## src/rtl/alu_pkg.sv

```systemverilog
// Shared ALU definitions: M-extension divide op codes, the divide
// sequencer state encoding and small op-decode helpers.
package alu_pkg;

  localparam logic [4:0] ALU_DIV  = 5'h0e;
  localparam logic [4:0] ALU_DIVU = 5'h0f;
  localparam logic [4:0] ALU_REM  = 5'h10;
  localparam logic [4:0] ALU_REMU = 5'h11;

  typedef enum logic [2:0] {
    IDLE  = 3'd0,
    INIT  = 3'd1,
    ITER  = 3'd2,
    FIXUP = 3'd3,
    DONE  = 3'd4
  } div_state_t;

  // True for any of the four divide/remainder ops.
  function automatic logic is_div_op(input logic [4:0] code);
    return (code == ALU_DIV) || (code == ALU_DIVU) ||
           (code == ALU_REM) || (code == ALU_REMU);
  endfunction

  // True for the signed variants (div, rem).
  function automatic logic is_signed_op(input logic [4:0] code);
    return (code == ALU_DIV) || (code == ALU_REM);
  endfunction

  // True when the remainder rather than the quotient is returned.
  function automatic logic is_rem_op(input logic [4:0] code);
    return (code == ALU_REM) || (code == ALU_REMU);
  endfunction

endpackage

```

## src/rtl/div_step.sv

```systemverilog
// One radix-2 restoring division step: shift the next dividend bit into
// the partial remainder and subtract the divisor when it fits.
module div_step #(
  parameter int WIDTH = 32
) (
  input  logic [WIDTH:0]   i_r,
  input  logic [WIDTH-1:0] i_q,
  input  logic [WIDTH-1:0] i_d,
  output logic [WIDTH:0]   o_r_next,
  output logic [WIDTH-1:0] o_q_next
);

  logic [WIDTH:0] w_shift;
  logic [WIDTH:0] w_d_ext;
  logic           w_fits;

  // Partial remainder is one bit wider than the divisor so the unsigned
  // compare/subtract never loses the shifted-out top bit.
  assign w_shift  = {i_r[WIDTH-1:0], i_q[WIDTH-1]};
  assign w_d_ext  = {1'b0, i_d};
  assign w_fits   = (w_shift >= w_d_ext);
  assign o_r_next = w_fits ? (w_shift - w_d_ext) : w_shift;
  assign o_q_next = {i_q[WIDTH-2:0], w_fits};

endmodule

```

## src/rtl/div_sequencer.sv

```systemverilog
// Multi-cycle controller for div/divu/rem/remu. Runs a restoring divider
// for WIDTH iterations beside the single-cycle ALU, stalling the core
// until the result is ready. Divide-by-zero and signed overflow are
// resolved directly from the operands without iterating.
module div_sequencer
  import alu_pkg::*;
#(
  parameter int WIDTH = 32
) (
  input  logic             clk,
  input  logic             reset,
  input  logic             start,
  input  logic [4:0]       aluControl,
  input  logic [WIDTH-1:0] srcA,
  input  logic [WIDTH-1:0] srcB,
  output logic             stall,
  output logic             busy,
  output logic             done,
  output logic [WIDTH-1:0] result
);

  localparam int              CW         = $clog2(WIDTH);
  localparam logic [CW-1:0]   LAST_COUNT = CW'(WIDTH - 1);
  localparam logic [CW-1:0]   COUNT_ONE  = CW'(1);
  localparam logic [WIDTH-1:0] ALL_ONES  = {WIDTH{1'b1}};
  localparam logic [WIDTH-1:0] MIN_VAL   = {1'b1, {(WIDTH-1){1'b0}}};

  div_state_t       r_state;
  div_state_t       w_next_state;
  logic [CW-1:0]    r_count;
  logic [WIDTH-1:0] r_q;
  logic [WIDTH:0]   r_r;
  logic [WIDTH-1:0] r_d;
  logic [WIDTH-1:0] r_dividend;
  logic [WIDTH-1:0] r_divisor;
  logic             r_signed;
  logic             r_want_rem;
  logic [WIDTH-1:0] r_result;

  logic             w_is_div;
  logic             w_op_signed;
  logic             w_op_rem;
  logic             w_accept;
  logic             w_div_zero;
  logic             w_overflow;
  logic             w_special;
  logic             w_neg_a;
  logic             w_neg_b;
  logic [WIDTH:0]   w_r_next;
  logic [WIDTH-1:0] w_q_next;
  logic [WIDTH-1:0] w_quot;
  logic [WIDTH-1:0] w_rem;

  // Decode of the incoming request; only meaningful while IDLE.
  assign w_is_div    = is_div_op(aluControl);
  assign w_op_signed = is_signed_op(aluControl);
  assign w_op_rem    = is_rem_op(aluControl);
  assign w_accept    = (r_state == IDLE) && start && w_is_div;
  assign w_div_zero  = (srcB == {WIDTH{1'b0}});
  assign w_overflow  = w_op_signed && (srcA == MIN_VAL) && (srcB == ALL_ONES);
  assign w_special   = w_div_zero || w_overflow;

  // Sign handling uses the latched operands so the core may change its
  // inputs once the op has been accepted.
  assign w_neg_a = r_signed && r_dividend[WIDTH-1];
  assign w_neg_b = r_signed && r_divisor[WIDTH-1];
  assign w_quot  = (w_neg_a ^ w_neg_b) ? -r_q : r_q;
  assign w_rem   = w_neg_a ? -r_r[WIDTH-1:0] : r_r[WIDTH-1:0];

  div_step #(.WIDTH(WIDTH)) u_step (
    .i_r      (r_r),
    .i_q      (r_q),
    .i_d      (r_d),
    .o_r_next (w_r_next),
    .o_q_next (w_q_next)
  );

  // State register.
  always_ff @(posedge clk or posedge reset) begin
    if (reset) begin
      r_state <= IDLE;
    end else begin
      r_state <= w_next_state;
    end
  end

  // Next-state selection; special cases skip straight to DONE.
  always_comb begin
    w_next_state = r_state;
    case (r_state)
      IDLE: begin
        if (w_accept) begin
          w_next_state = w_special ? DONE : INIT;
        end else begin
          w_next_state = IDLE;
        end
      end
      INIT:  w_next_state = ITER;
      ITER: begin
        if (r_count == LAST_COUNT) begin
          w_next_state = FIXUP;
        end else begin
          w_next_state = ITER;
        end
      end
      FIXUP: w_next_state = DONE;
      DONE:  w_next_state = IDLE;
      default: w_next_state = IDLE;
    endcase
  end

  // Handshake outputs; stall drops in DONE so the core retires the result.
  always_comb begin
    stall = 1'b0;
    busy  = 1'b0;
    done  = 1'b0;
    case (r_state)
      IDLE: begin
        stall = start && w_is_div;
        busy  = 1'b0;
      end
      INIT, ITER, FIXUP: begin
        stall = 1'b1;
        busy  = 1'b1;
      end
      DONE: begin
        busy = 1'b1;
        done = 1'b1;
      end
      default: begin
        stall = 1'b0;
        busy  = 1'b0;
        done  = 1'b0;
      end
    endcase
  end

  // Datapath: operand capture, iteration registers and result update.
  always_ff @(posedge clk or posedge reset) begin
    if (reset) begin
      r_count    <= {CW{1'b0}};
      r_q        <= {WIDTH{1'b0}};
      r_r        <= {(WIDTH+1){1'b0}};
      r_d        <= {WIDTH{1'b0}};
      r_dividend <= {WIDTH{1'b0}};
      r_divisor  <= {WIDTH{1'b0}};
      r_signed   <= 1'b0;
      r_want_rem <= 1'b0;
      r_result   <= {WIDTH{1'b0}};
    end else begin
      case (r_state)
        IDLE: begin
          if (w_accept) begin
            r_dividend <= srcA;
            r_divisor  <= srcB;
            r_signed   <= w_op_signed;
            r_want_rem <= w_op_rem;
            if (w_div_zero) begin
              r_result <= w_op_rem ? srcA : ALL_ONES;
            end else if (w_overflow) begin
              r_result <= w_op_rem ? {WIDTH{1'b0}} : MIN_VAL;
            end
          end
        end
        INIT: begin
          r_q     <= w_neg_a ? -r_dividend : r_dividend;
          r_d     <= w_neg_b ? -r_divisor : r_divisor;
          r_r     <= {(WIDTH+1){1'b0}};
          r_count <= {CW{1'b0}};
        end
        ITER: begin
          r_r     <= w_r_next;
          r_q     <= w_q_next;
          r_count <= r_count + COUNT_ONE;
        end
        FIXUP: begin
          r_result <= r_want_rem ? w_rem : w_quot;
        end
        default: begin
          r_result <= r_result;
        end
      endcase
    end
  end

  assign result = r_result;

endmodule

```

## config.mk

```make
export PLATFORM = asap7
export DESIGN_NAME = div_sequencer
export DESIGN_NICKNAME = d
export VERILOG_FILES = /design/src/rtl/alu_pkg.sv /design/src/rtl/div_step.sv /design/src/rtl/div_sequencer.sv
export SDC_FILE = /design/constraint.sdc
export NUM_CORES = 1
export LEC_CHECK = 0
export BUFFER_PORTS_ARGS = -buffer_cell BUFx2_ASAP7_75t_R
export CAP_MARGIN = 15
export CORE_MARGIN = 1
export CORE_UTILIZATION = 35
export CORNER = TC
export CTS_CLUSTER_SIZE = 30
export DETAILED_ROUTE_END_ITERATION = 6
export GPL_TIMING_DRIVEN = 0
export PLACE_DENSITY = 0.6
export SETUP_SLACK_MARGIN = 10.0
export SYNTH_ARGS = -nofsm -noshare
export SYNTH_HDL_FRONTEND = slang
export SYNTH_SLANG_ARGS = --single-unit
```

## constraint.sdc

```tcl
# times in ps, capacitances in fF
create_clock -name clk -period 610 [get_ports clk]
set_input_delay 122 -clock clk [delete_from_list [all_inputs] [get_ports clk]]
set_output_delay 122 -clock clk [all_outputs]
set_load 0.5 [all_outputs]
```

; ---- Word-level counts from Yosys, hierarchy flattened
; Cells that the tools add are included.
[totals]
reg_bits = 202
elab_cells = 74
in_bits = 72
output_inout_bits = 35
[op_classes]
order_cmp = 1
n_bitwise = 1
n_reduce_logical = 21
add_sub_neg = 6
n_mux = 22
eq_ne = 13
[op_table]
columns = op, count
row1 = 32-bit 2-to-1 mux, 11
row2 = 32-bit case mux with 2 select lines, 3
row3 = 32-bit negation, 4
row4 = 32-bit == test (second input constant), 2
row5 = 33-bit by 32-bit greater-or-equal comparator with 1-bit output, 1
row6 = 32-bit logical NOT, 1
row7 = 32-bit subtractor, 1
row8 = 5-bit == test (second input constant), 3
row9 = 3-bit case mux with 4 select lines, 1
row10 = 5-bit by 4-bit == test with 1-bit output (second input constant), 2
row11 = 5-bit case mux with 2 select lines, 1
row12 = 1-bit logical AND, 7
row13 = 3-bit by 2-bit == test with 1-bit output (second input constant), 2
row14 = 1-bit logical OR, 6
row15 = 3-bit 2-to-1 mux, 2
row16 = 5-bit by 1-bit adder with 5-bit output (second input constant), 1
row17 = 2-bit nonzero test, 2
row18 = 4-bit OR reduction, 1
row19 = 3-bit by 1-bit == test with 1-bit output (second input constant), 1
row20 = 3-bit == test (second input constant), 1
row21 = 3-bit logical NOT, 1
row22 = 1-bit 2-to-1 mux, 3
row23 = 3-bit inequality test (second input constant), 1
row24 = 3-bit AND reduction, 1
row25 = other kinds (5), 5

; ---- Logic depth before layout (Yosys ltp)
; Gate-level depths: netlist of the first run.
[logic_depth]
ltp_word = 8
mapped_depth = 12
depth_no_buf = 12

; ---- By module
; From an unflattened synthesis of the first run, not the netlist that was laid out.
[hier_totals]
cells_unflattened = 1878
hier_area_um2 = 244.346
[by_module_without_submodules]
columns = mod, cells_each, instances, seq_area_each_um2, area_per_inst_um2
row1 = div_sequencer, 1387, 1, 76.953, 191.406
row2 = div_step, 491, 1, 0.000, 52.940

; ---- Least setup slack after synthesis of the first run
; Ideal clock, no wire load.
[synth_path]
path_kind = register to register
startpoint = register r_r[0]
endpoint = register r_result[31], in the netlist result[31]
required_ps = 583.1
arrival_time_ps = 418.5
stages_incl_launch_ff = 13
setup_ps = 26.9
synth_period_minus_slack_ps = 445.4
path_slack_ps = 164.6
path_buffers = 2
path_cell_list = DFFASRHQNx1 -> BUFx2 -> AND5x2 -> AND3x2 -> AND5x2 -> AND3x1 -> BUFx3 -> AND4x1 -> NOR2x1 -> XNOR2x2 -> OA211x2 -> OR3x1 -> OAI21x1
[synth_between]
elab_chain_len = 4
[synth_rtl]
columns = item, line_no
row1 = start: declaration, div_sequencer.sv:32  ; logic [WIDTH:0] r_r;
row2 = start signal: assignment, div_sequencer.sv:143  ; r_r <= {(WIDTH+1){1'b0}};
row3 = start signal: assignment, div_sequencer.sv:168  ; r_r <= {(WIDTH+1){1'b0}};
row4 = start signal: assignment, div_sequencer.sv:172  ; r_r <= w_r_next;
row5 = 32-bit negation, div_sequencer.sv:68  ; assign w_rem = w_neg_a ? -r_r[WIDTH-1:0] : r_r[WIDTH-1:0];
row6 = 32-bit 2-to-1 mux, div_sequencer.sv:68
row7 = 32-bit 2-to-1 mux, div_sequencer.sv:177  ; r_result <= r_want_rem ? w_rem : w_quot;
row8 = 32-bit case mux with 2 select lines, div_sequencer.sv:151  ; case (r_state)
row9 = end signal: assignment, div_sequencer.sv:149  ; r_result <= {WIDTH{1'b0}};
row10 = end signal: assignment, div_sequencer.sv:177
row11 = end signal: assignment, div_sequencer.sv:180  ; r_result <= r_result;
row12 = end: declaration, div_sequencer.sv:38  ; logic [WIDTH-1:0] r_result;
; Every way passes these cells.
; A chain may end at the register's enable or synchronous reset.

; ---- Worst setup path after layout of the first run
[layout_path]
startpoint = input port aluControl[4]
endpoint = output port stall
[layout_between]
elab_chain_len = 6
elab_cells_between_ends = 9
classes_between = eq/ne (4) / mux (1) / reduce/logical (4)
[layout_rtl]
columns = item, line_no
row1 = start: declaration, div_sequencer.sv:13  ; input logic [4:0] aluControl,
row2 = 5-bit by 4-bit == test with 1-bit output, alu_pkg.sv:20  ; return (code == ALU_DIV) || (code == ALU_DIVU) ||
row3 = 1-bit logical OR (2 in series), alu_pkg.sv:20
row4 = 1-bit logical OR *, alu_pkg.sv:21  ; (code == ALU_REM) || (code == ALU_REMU);
row5 = 1-bit logical AND *, div_sequencer.sv:119  ; stall = start && w_is_div;
row6 = 1-bit case mux with 2 select lines *, div_sequencer.sv:117  ; case (r_state)
row7 = end: declaration, div_sequencer.sv:16  ; output logic stall,
; Mark *: on every way between the ends. The rest lies on a longest branch, timed or not.

==> flow_summary.toml, run 1 <==
[outcome]
run_status = "complete, no violations"

[placed_design]
dp_cells = 2115
port_buffers = 106
gp_congestion = 0.597
dp_hpwl_um = 5050
pre_cts_ws_ps = 81.4

[critical_path]
cp-end-kind = "output pin"
path_class = "input port to output pin"
worstRegToRegCells = 12
crit_slowest_cell = "BUFx2"
critPathTopFamily = "buffers and inverters"
path_cells = "BUFx2, INVx1, OR4x1, BUFx2, NAND2x1, AND2x2, BUFx2, AO21x1, BUFx2"
max_stage_delay_ps = 37
cp-start-kind = "input port"
arrival_ps = 372
crit_buf_inv = 5
path_max_fanout = 10
crit_top_cell = "BUFx2"
cp.depth = 9
required_ps = 488

[global_routing]
use_m3_pct = 21.3
grt_pass1_wl_um = 9280
gr-usage-m2_pct = 24.8
top_usage_layer = "M2"
grt_usage_pct = 10.2
grt_start_max_net_pins = 70
use_m4_pct = 2.16
gr-total-overflow = 0
grt_pass1_vias = 15100

[finish]
fin_util_pct = 40.1
stdcell_count = 2138
drive_above_1_share_pct = 35.5
areaGrowthSynthToFinish_pct = 13.0
n_antenna_cell = 0
fin_nets = 2020
n_fill_cell = 3098

[sta]
setup_viol = 0
maxSlewHeadroom_pct = 54.6
setup_tns_ps = 0
rsz0062_at_grt = "false"
worstMarginPinSlew_ps = 145
finalWorstSetupSlack_ps = 116
fmax_mhz = 2020
hold_viol = 0
final.setup_skew_ps = 9.28
finalMaxSlewViolations = 0
timing.final.crit_period_ps = 494
fin_crit_sh_pct = 81.1

[clock_network]
cts_made_buffers = 14
cts_setup_buffers = 0
cts_root_buffer = "BUFx8"
clock_sinks = 202
hold_buffers = 0
cts_tree = "built"
ctsHtreeMaxLevel = 1
cts-resized-gates = 0
cts_buffer_depth = 3
path_clk_slew_ps = 16
insertion_delay_ps = 85

[synthesis]
synthArstFlopShare_pct = 100
synthCells = 1621
ys_types = 48
synth_warnings = 1
ys_seq_area_share_pct = 34.7
postSynthAreaPerCell_um2 = 0.136
synthFlopType = "DFFASRHQNx1"
netlist_area_um2 = 221
synth_seq_cells = 202

[drt]
drtAntennaViolNets = 0
wl_per_cell_um = 3.01
via_per_inst = 8.26
routed_wl_um = 6430
drt_iter0_markers = 432
dr.pass1.iters = 4
drc = 0
vias = 17700

[floorplan]
coreArea_um2 = 622
die_w_um = 27.1
die_h_um = 27.1
initial_utilization_pct = 35.5
fp-row-count = 92
boundaryPins = 107
die_area_um2 = 736

[power]
leakagePower_nw = 174
p_total_mw = 2.99
irDropWorstVdd_uv = 3810
powerDensity_mw_per_mm2 = 12000

[run]
maxCapViolations = 0

[worst_hold_path]
worstHoldPathType = "input port to asynchronous set/reset pin"
==> flip-flops by register name, indices dropped and copies added, names as in the netlist <==
| register | count |
|---|---|
| r_count | 5 |
| r_d | 32 |
| r_dividend | 32 |
| r_divisor | 32 |
| r_q | 32 |
| r_r | 32 |
| r_signed | 1 |
| r_state | 3 |
| r_want_rem | 1 |
| result | 32 |
==> worst paths after layout <==
check / from / endpoint / slack, ps
worst max-delay path: aluControl[4] / stall / 116
worst min-delay path: reset / result[17] / 48
worst max register to register: r_r[0] / r_r[21] / 116
worst min register to register: result[20] / result[20] / 59
max in group asynchronous: reset / r_divisor[11] / 456
min in group clk: result[20] / result[20] / 59
==> synth_stat cells, types with 7 or more instances <==
cell type	n	area (um2)
DFFASRHQNx1	202	76.6
AND5x2	7	2.04
AND5x1	10	1.17
OR2x2	25	2.19
OAI21x1	25	2.92
AND3x1	90	7.87
OA21x2	99	10.1
AND2x2	97	8.49
MAJx2	12	1.57
OAI22x1	25	3.65
OR4x1	17	1.74
AO221x1	33	4.81
OA211x2	35	4.08
NOR2x1	45	3.94
BUFx2	93	6.78
INVx1	134	5.86
AO22x1	28	3.67
AO21x1	197	17.2
AO32x1	32	3.73
AOI21x1	11	1.28
NAND2x1	99	8.66
AND4x1	37	3.78
XOR2x2	50	8.02
XNOR2x2	120	19.2
OR3x1	49	4.29
==> power breakdown <==
group          switching, mW  internal, mW  total (mW)
sequential             0.182         0.569       0.752
clock                  0.152         0.174       0.326
combinational          0.881          1.04        1.92
==> logic make-up after synthesis <==
group	share of synthesized area, %
AO/OA/AOI/OAI	24.9
XOR/XNOR	12.4
adder cells (fa/ha/maj)	0.805
buffers and inverters	6.12
flip-flops	34.7
other	0.0198
AND/OR/NAND/NOR	21.1
==> cell type report <==
type | count | area [um2] | share of cell area, %
tie cells | 202 | 8.84 | 3.54
clock buffers | 19 | 4.97 | 1.99
multi-input cells | 1182 | 131 | 52.4
flip-flops and latches | 202 | 76.6 | 30.7
well taps | 184 | 5.37 | 2.15
inverters | 135 | 5.99 | 2.40
plain buffers | 101 | 7.60 | 3.04
clock inverters | 4 | 0.583 | 0.233
repair buffers | 109 | 9.04 | 3.62
==> through the flow <==
stage          hold WS [ps]  instance area, um2
2_1_floorplan          54.8                 230
3_3_place_gp           60.0                 243
3_5_place_dp           59.7                 244
4_1_cts                42.6                 250
5_1_grt                42.3                 250
6_report               47.6                 250
==> per-layer routing <==
metal | routed length, um | part of all wire [%] | up-vias
M7 | 0 | 0 | -
M6 | 0 | 0 | 0
M5 | 117 | 1.8 | 0
M4 | 625 | 9.7 | 116
M3 | 3190 | 50 | 1169
M2 | 2490 | 39 | 10200
M1 | - | - | 6162
==> cells in the final DEF, fill, tap and decap left out, types with 35 or more instances in the layout <==
cell type | synthesis | layout
AND2x2 | 97 | 97
AND3x1 | 90 | 90
AND4x1 | 37 | 37
AO21x1 | 197 | 197
BUFx2 | 93 | 200
DFFASRHQNx1 | 202 | 202
INVx1 | 134 | 133
NAND2x1 | 99 | 99
NOR2x1 | 45 | 45
OA211x2 | 35 | 35
OA21x2 | 99 | 99
OR3x1 | 49 | 49
TIEHIx1 | 1 | 202
XNOR2x2 | 120 | 120
XOR2x2 | 50 | 50
Power figures use the tool's default switching activity.
==> run 2, diff against run 1 <==
Settings changed: PLACE_DENSITY 0.6 to 0.58.
Clock period 610 ps to 500 ps, I/O delays scaled along.
==> run 2 against run 1 <==
Worst setup slack got worse by 99 ps; via count decreased by 0.44%; global-route usage is essentially flat; highest routed layer unchanged; die area is the same; sequential share of layout area decreased by 0.12 points; count of clock-buffer cells in the layout increased by 1.
==> flow_summary.toml, run 2 (synthesis results as in run 1) <==
[sta]
hold_viol = 0
worstMarginPinSlew_ps = 145
hold_ws_ps = 26.3
final.setup_skew_ps = 9.16
maxSlewHeadroom_pct = 54.7
timing.final.crit_period_ps = 484
finalMaxSlewViolations = 0
setup_viol = 0
fin_crit_sh_pct = 96.7
fmax_mhz = 2070
rsz0062_at_grt = "true"

[global_routing]
grt_usage_pct = 10.2
grt_pass1_vias = 14900
grt_pass1_wl_um = 9290
grt_start_max_net_pins = 64
gr-total-overflow = 0

[finish]
n_antenna_cell = 0
n_fill_cell = 3165
final_cell_mix = "DFFASRHQNx1, TIEHIx1, BUFx2, AO21x1, INVx1"
fin_util_pct = 40.3
stdcell_count = 2145
seq_area_um2 = 76.6
fin_nets = 2026
drive_above_1_share_pct = 35.7
areaGrowthSynthToFinish_pct = 13.5
multi_input_area_um2 = 131
postLayoutCellArea_um2 = 251

[placed_design]
gp_congestion = 0.590
port_buffers = 106
dpl_cell_area_um2 = 244
dp_cells = 2115
dp_hpwl_um = 5090

[critical_path]
cp-end-kind = "flip-flop"
path_max_fanout = 9
arrival_ps = 558
path_class = "flip-flop to flip-flop"
cp-start-kind = "flip-flop"
required_ps = 574

[power]
p_sw_share_pct = 40.4
p_total_mw = 3.68
p_switching_mw = 1.49
comb_power_share_pct = 63.8
leakagePower_nw = 175
irDropWorstVdd_uv = 4080
p_int_mw = 2.19
p_seq_share_pct = 24.9
powerDensity_mw_per_mm2 = 14700
pwr-share-clk_pct = 11.3

[drt]
drc = 0
vias = 17600
wl_per_cell_um = 3.02
drtAntennaViolNets = 0
via_per_inst = 8.19
dr.pass1.iters = 4
routed_wl_um = 6490
drt_iter0_markers = 457

[clock_network]
ctsHtreeMaxLevel = 1
cts_buffer_depth = 3
cts_tree = "built"
path_clk_slew_ps = 17
cts_root_buffer = "BUFx8"
insertion_delay_ps = 85
clock_sinks = 202
cts_made_buffers = 14

[floorplan]
die_area_um2 = 736
die_w_um = 27.1
initial_utilization_pct = 35.5
fp-row-count = 92
boundaryPins = 107
coreArea_um2 = 622
die_h_um = 27.1

[run]
maxCapViolations = 0

[worst_hold_path]
worstHoldPathType = "input port to asynchronous set/reset pin"

[outcome]
run_status = "complete, no violations"
==> run 2: changes by cell type in the layout (fill, tap and decap cells not counted) <==
| cell | delta |
|---|---|
| CKINVDCx6p67 | +1 |
| BUFx10 | +3 |
| BUFx4f | +1 |
| CKINVDCx8 | -1 |
| BUFx8 | -1 |
| INVx6 | -1 |
| INVx4 | +1 |
| BUFx3 | +7 |
| BUFx2 | -3 |
==> run 2: metrics by stage <==
| stage | setup slack, ps | setup TNS (ps) |
|---|---|---|
| finish | 16.4 | 0 |
| global route | 8.88 | 0 |
| CTS | 12.1 | 0 |
| detailed placement | -12.1 | -30.5 |
| global placement | -10.2 | -304 |
| floorplan | 54.6 | 0 |
==> run 2: worst max-delay path, cell delays in order, from the launching register on <==
cell and delay, ps:
DFFASRHQNx1 85, AND5x2 50, AND5x2 50, AND5x2 50, AND5x2 49, AND3x1 33, BUFx6f 25, AND3x4 31
INVx2 8, OA211x2 30, AO21x1 23, AO221x2 33
==> run 2: worst paths after layout <==
check,from,to,slack [ps],cells past startpoint
setup / recovery,r_dividend[0],r_q[30],16,11
hold / removal,reset,result[22],26,2
setup reg to reg,r_dividend[0],r_q[30],16,11
hold reg to reg,result[31],result[31],59,1
max in group asynchronous,reset,r_d[9],354,3
min in group clk,srcA[21],r_dividend[21],39,2
==> run 2: what timing repair did <==
item | CTS | global route
setup buffers | 0 | 6
resized for setup | 0 | 3
hold buffers | 0 | 0
endpoints found under the setup margin | 0 | 16
endpoints found under the hold margin | 0 | 0
==> run 2: cell type report <==
class                      count  area share (%)
multi-input combinational   1182            52.2
tie                          202            3.52
tap                          184            2.14
clock buffer                  20            2.13
sequential                   202            30.5
buffer                       101            3.05
timing repair buffer         115            3.81
clock inverter                 4           0.233
inverter                     135            2.39
==> run 2: power by group through the flow <==
stage          clock network [mW]  registers [mW]  logic (mW)
3_3_place_gp                    0           0.927        2.30
5_1_grt                     0.432           0.929        2.43
4_1_cts                     0.419           0.916        2.32
3_5_place_dp                    0           0.925        2.32
6_report                    0.417           0.916        2.35
2_1_floorplan                   0           0.886        1.99
==> run 2: routing by layer <==
metal | global-route usage [%] | share of wire, % | wire length [um] | vias up
M2 | 25.5 | 40 | 2620 | 10200
M3 | 21.3 | 49 | 3200 | 1081
M1 | - | - | - | 6175
M7 | 0 | 0 | 0 | -
M4 | 1.67 | 8.8 | 573 | 108
M6 | 0 | 0 | 0 | 0
M5 | 1.23 | 1.4 | 92 | 0
